## config.mk

```make
export PLATFORM = ihp-sg13g2
export DESIGN_NAME = serial_sub_ctrl
export DESIGN_NICKNAME = d
export VERILOG_FILES = /design/src/rtl/serial_sub_ctrl.sv
export SDC_FILE = /design/constraint.sdc
export NUM_CORES = 1
export LEC_CHECK = 0
export ABC_AREA = 1
export BUFFER_PORTS_ARGS = -buffer_cell sg13g2_buf_2
export CAP_MARGIN = 20
export CORE_MARGIN = 24
export CORE_UTILIZATION = 49
export CTS_CLUSTER_DIAMETER = 200
export DETAILED_ROUTE_END_ITERATION = 10
export PLACE_DENSITY_LB_ADDON = 0.05
export REMOVE_ABC_BUFFERS = 1
export SLEW_MARGIN = 5
export SYNTH_ARGS = -nofsm -noshare
export SYNTH_HDL_FRONTEND = slang
export SYNTH_SLANG_ARGS = --single-unit
export TNS_END_PERCENT = 50
```

## constraint.sdc

```tcl
create_clock -name clk -period 0.8 [get_ports clk]
set_input_delay 0.16 -clock clk [delete_from_list [all_inputs] [get_ports clk]]
set_output_delay 0.16 -clock clk [all_outputs]
set_load 0.02 [all_outputs]
```

## src/rtl/serial_sub_ctrl.sv

```systemverilog
// serial_sub_ctrl: bit-serial WIDTH-bit subtractor (diff = a - b), LSB first,
// one bit per clock, with a start/busy/done handshake.
//
// Ports:
//   clk        rising-edge clock
//   rst_n      asynchronous active-low reset
//   start      begin a subtraction (sampled in IDLE or DONE only)
//   a, b       minuend / subtrahend, captured on the accepting edge
//   busy       high while the bit loop runs
//   done       one-cycle pulse, diff/borrow_out hold a fresh result
//   diff       (a - b) mod 2^WIDTH, held until the next result
//   borrow_out final borrow, 1 iff a < b (unsigned)
module serial_sub_ctrl #(
    parameter int WIDTH = 8
) (
    input  logic             clk,
    input  logic             rst_n,
    input  logic             start,
    input  logic [WIDTH-1:0] a,
    input  logic [WIDTH-1:0] b,
    output logic             busy,
    output logic             done,
    output logic [WIDTH-1:0] diff,
    output logic             borrow_out
);

    localparam int CW = (WIDTH > 1) ? $clog2(WIDTH) : 1;

    typedef enum logic [1:0] {
        IDLE = 2'd0,
        RUN  = 2'd1,
        DONE = 2'd2
    } state_t;

    state_t state, state_n;

    logic [WIDTH-1:0] sa;
    logic [WIDTH-1:0] sb;
    logic [WIDTH-1:0] sd;
    logic             bin;
    logic [CW-1:0]    cnt;

    logic d1, br1, d_i, br2, bout;
    logic accept;
    logic last;

    // 1-bit half subtractor: returns {borrow, difference} of x - y.
    function automatic logic [1:0] half_sub(input logic x, input logic y);
        return {~x & y, x ^ y};
    endfunction

    // Full-subtract cell: two half subtractors plus an OR for the borrow.
    always_comb begin
        {br1, d1} = half_sub(sa[0], sb[0]);
        {br2, d_i} = half_sub(d1, bin);
        bout = br1 | br2;
    end

    assign accept = start && (state == IDLE || state == DONE);
    assign last   = (cnt == CW'(WIDTH - 1));

    always_comb begin
        state_n = state;
        unique case (state)
            IDLE:    if (start) state_n = RUN;
            RUN:     if (last) state_n = DONE;
            DONE:    state_n = start ? RUN : IDLE;
            default: state_n = IDLE;
        endcase
    end

    // busy/done are flopped from the next state so they are glitch-free.
    always_ff @(posedge clk or negedge rst_n) begin
        if (!rst_n) begin
            state <= IDLE;
            busy  <= 1'b0;
            done  <= 1'b0;
        end else begin
            state <= state_n;
            busy  <= (state_n == RUN);
            done  <= (state_n == DONE);
        end
    end

    always_ff @(posedge clk or negedge rst_n) begin
        if (!rst_n) begin
            sa         <= '0;
            sb         <= '0;
            sd         <= '0;
            bin        <= 1'b0;
            cnt        <= '0;
            diff       <= '0;
            borrow_out <= 1'b0;
        end else if (accept) begin
            sa  <= a;
            sb  <= b;
            bin <= 1'b0;
            cnt <= '0;
        end else if (state == RUN) begin
            sa  <= {1'b0, sa[WIDTH-1:1]};
            sb  <= {1'b0, sb[WIDTH-1:1]};
            sd  <= {d_i, sd[WIDTH-1:1]};
            bin <= bout;
            cnt <= cnt + 1'b1;
            // The last bit goes straight into diff alongside the shifted sd.
            if (last) begin
                diff       <= {d_i, sd[WIDTH-1:1]};
                borrow_out <= bout;
            end
        end
    end

endmodule

```

# After elaboration in Yosys (flattened, before gate mapping)
# Index checks and enable logic that the tools add are counted.
# word_totals
regBits,41
inputBits,19
out_inout_bits,11
elab_cells,42
# classes
n_addsub,1
n_eq_ne,5
muxes,12
bitwise,8
reduce_logical,6
# ops
cell,n
two-way mux 8 bit,4
two-way mux 3 bit,2
case mux 2 bit (3 select lines),1
"== test 2 x 1 -> 1 bit, second input constant",2
"== test 2 bit, second input constant",2
two-way mux 2 bit,2
"adder 3 x 1 -> 3 bit, second input constant",1
"== test 3 bit, second input constant",1
two-way mux 1 bit,3
inverter 1 bit,3
AND reduction 3 bit,1
bitwise AND 1 bit,2
logical NOT 2 bit,1
AND reduction 2 bit,1
nonzero test 2 bit,1
XOR 1 bit,2
logical AND 1 bit,1
logical OR 1 bit,1
OR 1 bit,1

# Longest topological paths before layout
# Gate-level depths: netlist (run 1).
# depth
depth_word,6
mapped_depth,7

# Worst setup path after synthesis (run 1)
# OpenSTA, ideal clock, no wires.
# synth_path
kind,register -> register
start,register state[0]
end,register sb[6]
setup_time_ps,128
t_arrival_ps,678
required_ps,672
slack_ps,-5
stages_incl_launch_ff,7
path_buffers,1
path_cell_list,dfrbpq_1 inv_1 nand2_2 nand2_2 buf_2 nand3_1 o21ai_1
# synth_between
elab_chain_len,4
# synth_lines
item,line,source
start: declaration,35,"state_t state, state_n;"
start signal: assignment,79,state <= state_n;
== test 2 bit / logical NOT 2 bit (equally long branches),59,assign accept = start && (state == IDLE || state == DONE);
logical OR 1 bit,59,
logical AND 1 bit,59,
two-way mux 8 bit / nonzero test 2 bit (equally long branches),n/a,
end signal: assignment,101,"sb <= {1'b0, sb[WIDTH-1:1]};"
end: declaration,38,logic [WIDTH-1:0] sb;
# Parallel ways exist; a longest one is shown, timed or not.
# A chain may end at the register's enable or synchronous reset.

==> metrics.md, run 1 <==
| Metric | Value |
|---|---|
| Status | `complete, but fails checks` |
| Failing checks | `negative setup slack` |
| Sequential fraction of the synthesis area | `62.1%` |
| Global-route wire length before repair | `8.38 mm` |
| # DRC | `0` |
| DP Area | `0.00345 mm²` |
| CTS tree | `done` |
| Total GRT Usage | `4.75%` |
| Layout Nets | `268` |
| Measured slew at the worst slew-check pin | `0.155 ns` |
| Hold Fails Final Rpt | `0` |
| Final WS setup | `-0.0350 ns` |
| Clk Latency, worst-skew pair | `0.22 ns` |
| DR WL/cell | `22.1 µm` |
| Area grow syn2layout | `28.5%` |
| Max Fclk | `1200 MHz` |
| Xor and xnor fraction of the mapped netlist area | `0%` |
| Type of origin of the critical path | `flop` |
| Max-fanout violation count | `0` |
| Number of antenna violations at the first check in global routing | `0` |
| Placed Cells incl. Taps | `228` |
| H-Tree Depth | `3` |
| Area contributors post-synth | `dfrbpq_1, nand2_1, o21ai_1` |
| Simple-gate share of the synthesized area | `19.1%` |
| Top Ports | `30` |
| CP required | `0.89 ns` |
| Crit path arrival time | `0.92 ns` |
| Die ar. | `0.0159 mm²` |
| CP Class | `reg2reg` |
| FILL cells | `322` |
| Peak supply drop | `0.0189 V` |
| Mux share of post-synthesis cell area | `0%` |
| Die width | `126 µm` |
| Ys flop type | `dfrbpq_1` |
| # Taps | `0` |
| Routed WL | `5.51 mm` |
| Port bufs | `29` |
| Clock Pin Slew Worst Setup and Hold Paths | `0.04 ns` |
| Post-synth top area share | `62.1%` |
| Iter 0 DRT Violations | `42` |
| Vias in the first global route | `1403` |
| DIE HEIGHT | `126 µm` |
| Complex-gate fraction of the synthesized area | `12.8%` |
| Hold WC Path Type | `in2reg` |
| Power Total | `7.45 mW` |
| Largest net degree at the start of global routing | `9` |
| CTS buffer count | `9` |
| Synth area leader | `dfrbpq_1` |
| Synthesized instance count | `181` |
| Final worst path period share | `104%` |
| GPL Wtd Cong | `0.492` |
| Final TNS setup | `-0.120 ns` |
| Mapped Area | `0.00300 mm²` |
| Non-filler cells, final | `249` |
| Slew HR | `93.8%` |
| Library cells used by synthesis | `17` |
| Post-synth top cells | `nand2_1, dfrbpq_1, o21ai_1` |
| RSZ-0062 raised after global routing | `true` |
| Leak pwr | `146 nW` |
| Yosys warns | `1` |
| Core ar. | `0.00588 mm²` |
| CTS root buf | `buf_4` |
| Clock tree buffer depth | `2` |
| Setup Viol. Count Final | `7` |
| Clock sink count | `38` |
| Starting density of the core | `51.0%` |
| Vias/cell | `5.36` |
| Global route overflow | `0` |
| Syn avg cell area | `16.6 µm²` |
| Post-DP HPWL | `3.94 mm` |
| PwrDens | `1930 mW/mm²` |
| FF+latch count, synth | `38` |
| Ratio of cells with drive above 1 in the final layout | `33.3%` |
| Top-count cell post-synth | `nand2_1` |
| Pre-CTS setup slack | `-0.0513 ns` |
| Worst clock skew | `0.00358 ns` |
| Via Count | `1335` |
| Max-cap violations | `0` |
| Pins Over Slew Limit | `0` |
| Largest family of logic cells by synthesized area | `simple AND/OR/NAND/NOR gates` |
| CP endpoint kind | `flop` |
| First-pass iteration count of the detailed router | `4` |
| Tmin final | `0.835 ns` |
| Hold buffers post-CTS | `0` |
| CP max FO | `4` |
| Row cnt | `20` |
| DRT antenna net count | `0` |
| # diodes | `0` |
| Post-route cell area | `0.00385 mm²` |
[what timing repair did]
action / 4_1_cts / 5_1_grt
gates cloned: 0 / 0
endpoints found under the setup margin: 20 / 35
pin swaps: 2 / 6
resized for setup: 6 / 30
setup buffers: 1 / 11
[cell type report]
| cell class | instances | area [µm²] | area share (%) |
|---|---|---|---|
| Inverter | 20 | 127 | 3.30 |
| Multi-Input combinational cell | 116 | 1020 | 26.4 |
| Clock inverter | 2 | 10.9 | 0.282 |
| Timing Repair Buffer | 64 | 702 | 18.2 |
| Clock buffer | 9 | 131 | 3.39 |
| Sequential cell | 38 | 1870 | 48.4 |
[per-stage QoR]
step / util, % / hold WS [ns]
floorplan: - / 0.257
global placement: 58.8 / 0.276
detailed placement: 58.8 / 0.280
CTS: 61.5 / 0.106
global route: 65.6 / 0.0946
finish: 65.6 / 0.114
[layout by cell type, fill, tap and decap left out, types with 4 or more instances in the layout]
cell type	count
dfrbpq_1	36
buf_4	10
buf_2	37
o21ai_1	28
nand2_1	40
a21oi_1	11
inv_2	4
nand2_2	8
nor2_2	6
inv_1	16
buf_8	10
buf_1	16
nor2_1	10
[registers in the layout, indices dropped and copies added (netlist names)]
register	cells
bin	1
diff	8
state	1
done	1
sb	8
sd	7
borrow_out	1
cnt	3
sa	8
[cell families after synthesis]
group	count (synthesis)
AND/OR/NAND/NOR	74
AO/OA/AOI/OAI	42
flip-flops	38
buffers and inverters	27
[worst max-delay path, stage by stage (launching register included)]
cell and delay (ns):
dfrbpq_2 0.19, inv_2 0.03, nand2_2 0.10, buf_8 0.11
nor2_1 0.10, nor2_1 0.06, nor3_1 0.10
[power breakdown]
| group | internal, mW | total (mW) | switching (mW) |
|---|---|---|---|
| logic | 1.19 | 2.51 | 1.33 |
| registers | 3.81 | 4.11 | 0.296 |
| clock network | 0.419 | 0.828 | 0.409 |
| total | 5.42 | 7.45 | 2.03 |
[metal layers]
layer   vias up  track usage, %  routed length, µm
Metal1      744               -                  -
Metal2      578            11.2               3090
Metal3       13            8.16               2400
Metal4        0               0                 21
Metal5        -               0                  0
[worst paths after layout]
kind	startpoint	to	slack [ns]	cells after the start
min in group asynchronous	rst_n	sb[6]	0.30	2
worst min-delay path	a[7]	sa[7]	0.11	3
worst max-delay path	done	cnt[2]	-0.03	6
worst min register to register	diff[6]	diff[6]	0.29	2
max in group asynchronous	rst_n	diff[5]	0.41	2
worst max register to register	done	cnt[2]	-0.03	6
No activity file was read; power rests on OpenSTA's default activity.
==> run 2: changes to the inputs <==
--- a/config.mk
+++ b/config.mk
@@ -9,7 +9,7 @@
 export BUFFER_PORTS_ARGS = -buffer_cell sg13g2_buf_2
 export CAP_MARGIN = 20
 export CORE_MARGIN = 24
-export CORE_UTILIZATION = 49
+export CORE_UTILIZATION = 50
 export CTS_CLUSTER_DIAMETER = 200
 export DETAILED_ROUTE_END_ITERATION = 10
 export PLACE_DENSITY_LB_ADDON = 0.05
==> constraint.sdc (replaced) <==
create_clock -name clk -period 0.9 [get_ports clk]
set_input_delay 0.18 -clock clk [delete_from_list [all_inputs] [get_ports clk]]
set_output_delay 0.18 -clock clk [all_outputs]
set_load 0.02 [all_outputs]
==> run 2 against run 1 <==
Against the previous run: sequential share of layout area increased by 4.1 points; routed wire length decreased by 10%; design area decreased by 8.0%; sequential power decreased by 12%; highest routed layer unchanged; non-clock buffer count decreased by 15; clock power decreased by 11%; the run now ends clean; die area decreased by 1.2%; register-to-register slack improved by 0.11 ns; global-route usage decreased by 0.14 points.
==> metrics.md, run 2 (synthesis gave the netlist of run 1 again) <==
| Metric | Value |
|---|---|
| Vias/cell | `5.52` |
| Clock tree buffer depth | `2` |
| Die ar. | `0.0157 mm²` |
| CTS root buf | `buf_4` |
| Power Total | `6.08 mW` |
| Final TNS setup | `0 ns` |
| Final WS setup | `0.0782 ns` |
| DRT antenna net count | `0` |
| Core ar. | `0.00555 mm²` |
| Total GRT Usage | `4.61%` |
| Area of the multi-input gates | `958 µm²` |
| Measured slew at the worst slew-check pin | `0.219 ns` |
| Tmin final | `0.822 ns` |
| Register area | `0.00186 mm²` |
| Pre-CTS setup slack | `0.0392 ns` |
| Top flop regs | `diff x8, sa x8, sb x8` |
| DP Area | `0.00339 mm²` |
| Hold path endpoint | `sa[7]` |
| Leak pwr | `144 nW` |
| Pins Over Slew Limit | `0` |
| CP Class | `reg2reg` |
| # Taps | `0` |
| DIE HEIGHT | `125 µm` |
| R2R cell count | `6` |
| CTS tree | `done` |
| Slew HR | `91.3%` |
| Via Count | `1291` |
| Number of cells on the worst hold path | `3` |
| CP max FO | `8` |
| Die width | `125 µm` |
| Layout Nets | `253` |
| Max Fclk | `1220 MHz` |
| Flop2flop setup slack | `0.08 ns` |
| CTS buffer count | `9` |
| RSZ-0062 raised after global routing | `false` |
| Clk Latency, worst-skew pair | `0.22 ns` |
| Hold Fails Final Rpt | `0` |
| Clock sink count | `38` |
| Max-cap violations | `0` |
| Commonest non-fill, non-tap cells in the layout | `nand2_1, dfrbpq_1, buf_2` |
| Clock Pin Slew Worst Setup and Hold Paths | `0.04 ns` |
| Hold WC Path Type | `in2reg` |
| Worst reg2reg endpoint | `sb[6]` |
| Most common cell after layout, fill and taps aside | `nand2_1` |
| Post-DP HPWL | `3.85 mm` |
| Global route overflow | `0` |
| Ratio of cells with drive above 1 in the final layout | `24.4%` |
| Area grow syn2layout | `18.3%` |
| # resized after CTS | `0` |
| # diodes | `0` |
| Crit path arrival time | `0.91 ns` |
| H-Tree Depth | `3` |
| Status | `finished, final reports clean` |
| Routed WL | `4.94 mm` |
| FILL cells | `290` |
| Setup Buffers After CTS | `0` |
| Global-route wire length before repair | `7.98 mm` |
| Number of antenna violations at the first check in global routing | `0` |
| First-pass iteration count of the detailed router | `5` |
| PwrDens | `1710 mW/mm²` |
| WHS | `0.131 ns` |
| CP endpoint kind | `flop` |
| # DRC | `0` |
| Peak supply drop | `0.0203 V` |
| Worst reg2reg startpoint | `state[0]` |
| Row cnt | `19` |
| Largest net degree at the start of global routing | `9` |
| CP required | `0.99 ns` |
| Hold Path Origin | `a[7]` |
| Non-filler cells, final | `234` |
| Post-route cell area | `0.00355 mm²` |
| DR WL/cell | `21.1 µm` |
| Final worst path period share | `91.3%` |
| Starting density of the core | `54.0%` |
| Hold buffers post-CTS | `0` |
| Iter 0 DRT Violations | `54` |
| Setup Viol. Count Final | `0` |
| Max-fanout violation count | `0` |
| Post-Route Utilization | `63.9%` |
| Vias in the first global route | `1320` |
| Top Ports | `30` |
| GPL Wtd Cong | `0.502` |
| Placed Cells incl. Taps | `223` |
| Worst clock skew | `0.00290 ns` |
| Port bufs | `29` |
| Type of origin of the critical path | `flop` |
run 2: cell count changes in the layout (fill, tap and decap cells not counted), moves of 2 or more:
cell	before	now
buf_1	16	10
nor3_1	3	6
nand2_2	8	4
nand2_1	40	44
buf_2	37	35
inv_2	4	2
nor2_2	6	1
buf_8	10	2
nor2_1	10	15
inv_1	16	19
nor3_2	3	0
run 2: layout make-up:
type                    instances  share of cell area, %
flip-flops and latches         38                   52.5
multi-input cells             116                   27.0
repair buffers                 49                   13.1
clock buffers                   9                   3.68
inverters                      20                   3.32
clock inverters                 2                  0.307
run 2: worst max path at each step:
stage                         from         end  slack [ns]  cells after the start
after CTS                 state[0]       sa[2]        0.02                      6
after global placement    state[0]       sa[3]        0.04                      6
after detailed placement     start       sa[2]        0.04                      6
final                     state[0]       sb[6]        0.08                      6
after floorplan           state[0]  borrow_out       -0.23                      6
after global routing          done       sa[3]       0.007                      6
run 2: worst max-delay path: stages, from the launching register on:
cell	delay, ns
dfrbpq_2	0.20
inv_1	0.04
nand2_2	0.10
nand2_2	0.12
buf_8	0.11
nand3_1	0.08
o21ai_1	0.04
run 2: routing by layer:
layer,wire (µm),vias up,track usage (%)
Metal3,2380,13,7.81
Metal4,73,0,0
Metal2,2480,559,11.0
Metal5,0,-,0
Metal1,-,719,-
run 2: report_power, final:
group	internal [mW]	total (mW)	switching, mW
registers	3.39	3.63	0.242
clock network	0.373	0.736	0.363
logic	0.688	1.72	1.03
total	4.45	6.08	1.63
==> run 3: changes to the inputs <==
--- a/config.mk
+++ b/config.mk
@@ -14,6 +14,7 @@
 export DETAILED_ROUTE_END_ITERATION = 10
 export PLACE_DENSITY_LB_ADDON = 0.05
 export REMOVE_ABC_BUFFERS = 1
+export SETUP_SLACK_MARGIN = 0.15
 export SLEW_MARGIN = 5
 export SYNTH_ARGS = -nofsm -noshare
 export SYNTH_HDL_FRONTEND = slang
==> run 3 against run 2 <==
Against the previous run: worst hold slack worse by 0.00071 ns; highest routed layer unchanged; non-clock buffer count up 10; combinational power up 22%; register-to-register slack about the same; clock power about the same; via count up 2.2%; design area up 7.2%; flip-flop and latch count unchanged; total power up 7.1%.
==> metrics.md, run 3 (synthesis gave the netlist of run 1 again) <==
| Metric | Value |
|---|---|
| Net Sw Power | `1.80 mW` |
| Worst reg2reg startpoint | `done` |
| Sequential Power Share | `56.4%` |
| Final WS setup | `0.0880 ns` |
| CP required | `0.98 ns` |
| Critical path launch point | `done` |
| Ratio of cells with drive above 1 in the final layout | `34.8%` |
| CP Class | `reg2reg` |
| Clock Pin Slew Worst Setup and Hold Paths | `0.04 ns` |
| Max-fanout violation count | `0` |
| CTS tree | `done` |
| Type of origin of the critical path | `flop` |
| Worst clock skew | `0.00351 ns` |
| Die ar. | `0.0157 mm²` |
| Row cnt | `19` |
| First-pass iteration count of the detailed router | `4` |
| Critical-path top delay cell | `dfrbpq_2` |
| Max-cap violations | `0` |
| FILL cells | `268` |
| Top flop regs | `diff x8, sa x8, sb x8` |
| Total GRT Usage | `4.71%` |
| H-Tree Depth | `3` |
| Top Ports | `30` |
| DR WL/cell | `21.3 µm` |
| # Taps | `0` |
| DRT antenna net count | `0` |
| Global route overflow | `0` |
| # DRC | `0` |
| PwrDens | `1710 mW/mm²` |
| Clock share of power | `11.3%` |
| Core ar. | `0.00555 mm²` |
| CP endpoint kind | `flop` |
| Starting density of the core | `54.0%` |
| Routed WL | `5.19 mm` |
| Pins Over Slew Limit | `0` |
| Clock tree buffer depth | `2` |
| Slew HR | `91.2%` |
| Metal3 wire length | `2.43 mm` |
| CTS buffer count | `9` |
| Area grow syn2layout | `26.8%` |
| Clk Latency, worst-skew pair | `0.22 ns` |
| Crit path arrival time | `0.89 ns` |
| Commonest non-fill, non-tap cells in the layout | `nand2_1, buf_2, dfrbpq_1` |
| Post-Route Utilization | `68.5%` |
| CTS root buf | `buf_4` |
| Vias/cell | `5.41` |
| Power Total | `6.51 mW` |
| DIE HEIGHT | `125 µm` |
| Vias in the first global route | `1359` |
| Metal4 WL | `87 µm` |
| RSZ-0062 raised after global routing | `true` |
| Slowest stage delay, CP | `0.19 ns` |
| Post-DP HPWL | `3.85 mm` |
| Layout Nets | `263` |
| Final worst path period share | `90.2%` |
| R2R cell count | `6` |
| Leak pwr | `134 nW` |
| Number of cells on the worst hold path | `3` |
| Via Count | `1320` |
| Global-route wire length before repair | `8.17 mm` |
| Die width | `125 µm` |
| Top Layer Used | `Metal4` |
| Internal power | `4.71 mW` |
| Number of antenna violations at the first check in global routing | `0` |
| Metal2 wire length | `2.67 mm` |
| Clock sink count | `38` |
| Port bufs | `29` |
| Hold Path Origin | `a[7]` |
| GPL Wtd Cong | `0.502` |
| Status | `finished, final reports clean` |
| Critical-path cell list | `inv_2 > nand2_2 > buf_2 > nor2_2 > nor2_1 > nor3_1` |
| Max Fclk | `1230 MHz` |
| Hold Fails Final Rpt | `0` |
| Iter 0 DRT Violations | `47` |
| CP max FO | `4` |
| Setup Viol. Count Final | `0` |
| Pre-CTS setup slack | `0.0392 ns` |
| Largest net degree at the start of global routing | `9` |
| Combinational share of power | `32.3%` |
| Peak supply drop | `0.0108 V` |
| # diodes | `0` |
| Hold WC Path Type | `in2reg` |
| Net Sw Frac | `27.7%` |
| Measured slew at the worst slew-check pin | `0.220 ns` |
| Tmin final | `0.812 ns` |
-- run 3: changes by cell type in the layout (fill, tap and decap cells not counted), sizes merged --
cell / change
buf: +10
-- run 3: area by class of cell --
type	count	area [µm²]	share of cell area, %
clock buffer	9	131	3.44
clock inverter	2	10.9	0.286
sequential	38	1870	49.1
multi-input combinational	116	1020	26.9
inverter	20	138	3.63
timing repair buffer	59	633	16.7
-- run 3: through the flow --
step | area (µm²) | TNS (ns) | instances | hold WS (ns)
after floorplan | 2940 | -2.46 | 174 | 0.264
after global placement | 3390 | 0 | 223 | 0.276
after detailed placement | 3390 | 0 | 223 | 0.280
after CTS | 3670 | 0 | 242 | 0.122
after global routing | 3800 | 0 | 244 | 0.112
final | 3800 | 0 | 244 | 0.130
-- run 3: worst paths after layout --
| check | end | slack (ns) |
|---|---|---|
| hold reg to reg | diff[2] | 0.29 |
| min in group asynchronous | sb[4] | 0.16 |
| setup / recovery | cnt[2] | 0.09 |
| setup reg to reg | cnt[2] | 0.09 |
| hold / removal | sa[7] | 0.13 |
| max in group asynchronous | sd[4] | 0.45 |
-- run 3: metal layers --
| metal | track usage [%] | vias to the layer above |
|---|---|---|
| Metal5 | 0 | - |
| Metal4 | 0 | 0 |
| Metal3 | 7.92 | 20 |
| Metal2 | 11.3 | 564 |
| Metal1 | - | 736 |
-- run 3: timing repair --
action | CTS | global route
pin swaps | 6 | 7
resized for setup | 20 | 23
setup buffers | 8 | 2
hold buffers | 0 | 0
setup endpoints to repair | 34 | 39
-- run 3: power by group through the flow --
stage	Combinational, mW	Sequential [mW]	Clock [mW]
after global placement	1.66	3.64	0
after CTS	1.89	3.65	0.766
final	2.10	3.67	0.736
after global routing	2.36	3.73	0.836
after detailed placement	1.70	3.65	0
after floorplan	0.952	3.72	0
-- run 3: critical path, delay by kind of cell (launching register included) --
family	cells	cell delay (ns)
AND/OR/NAND/NOR	4	0.33
flip-flops	1	0.19
buffers and inverters	2	0.16
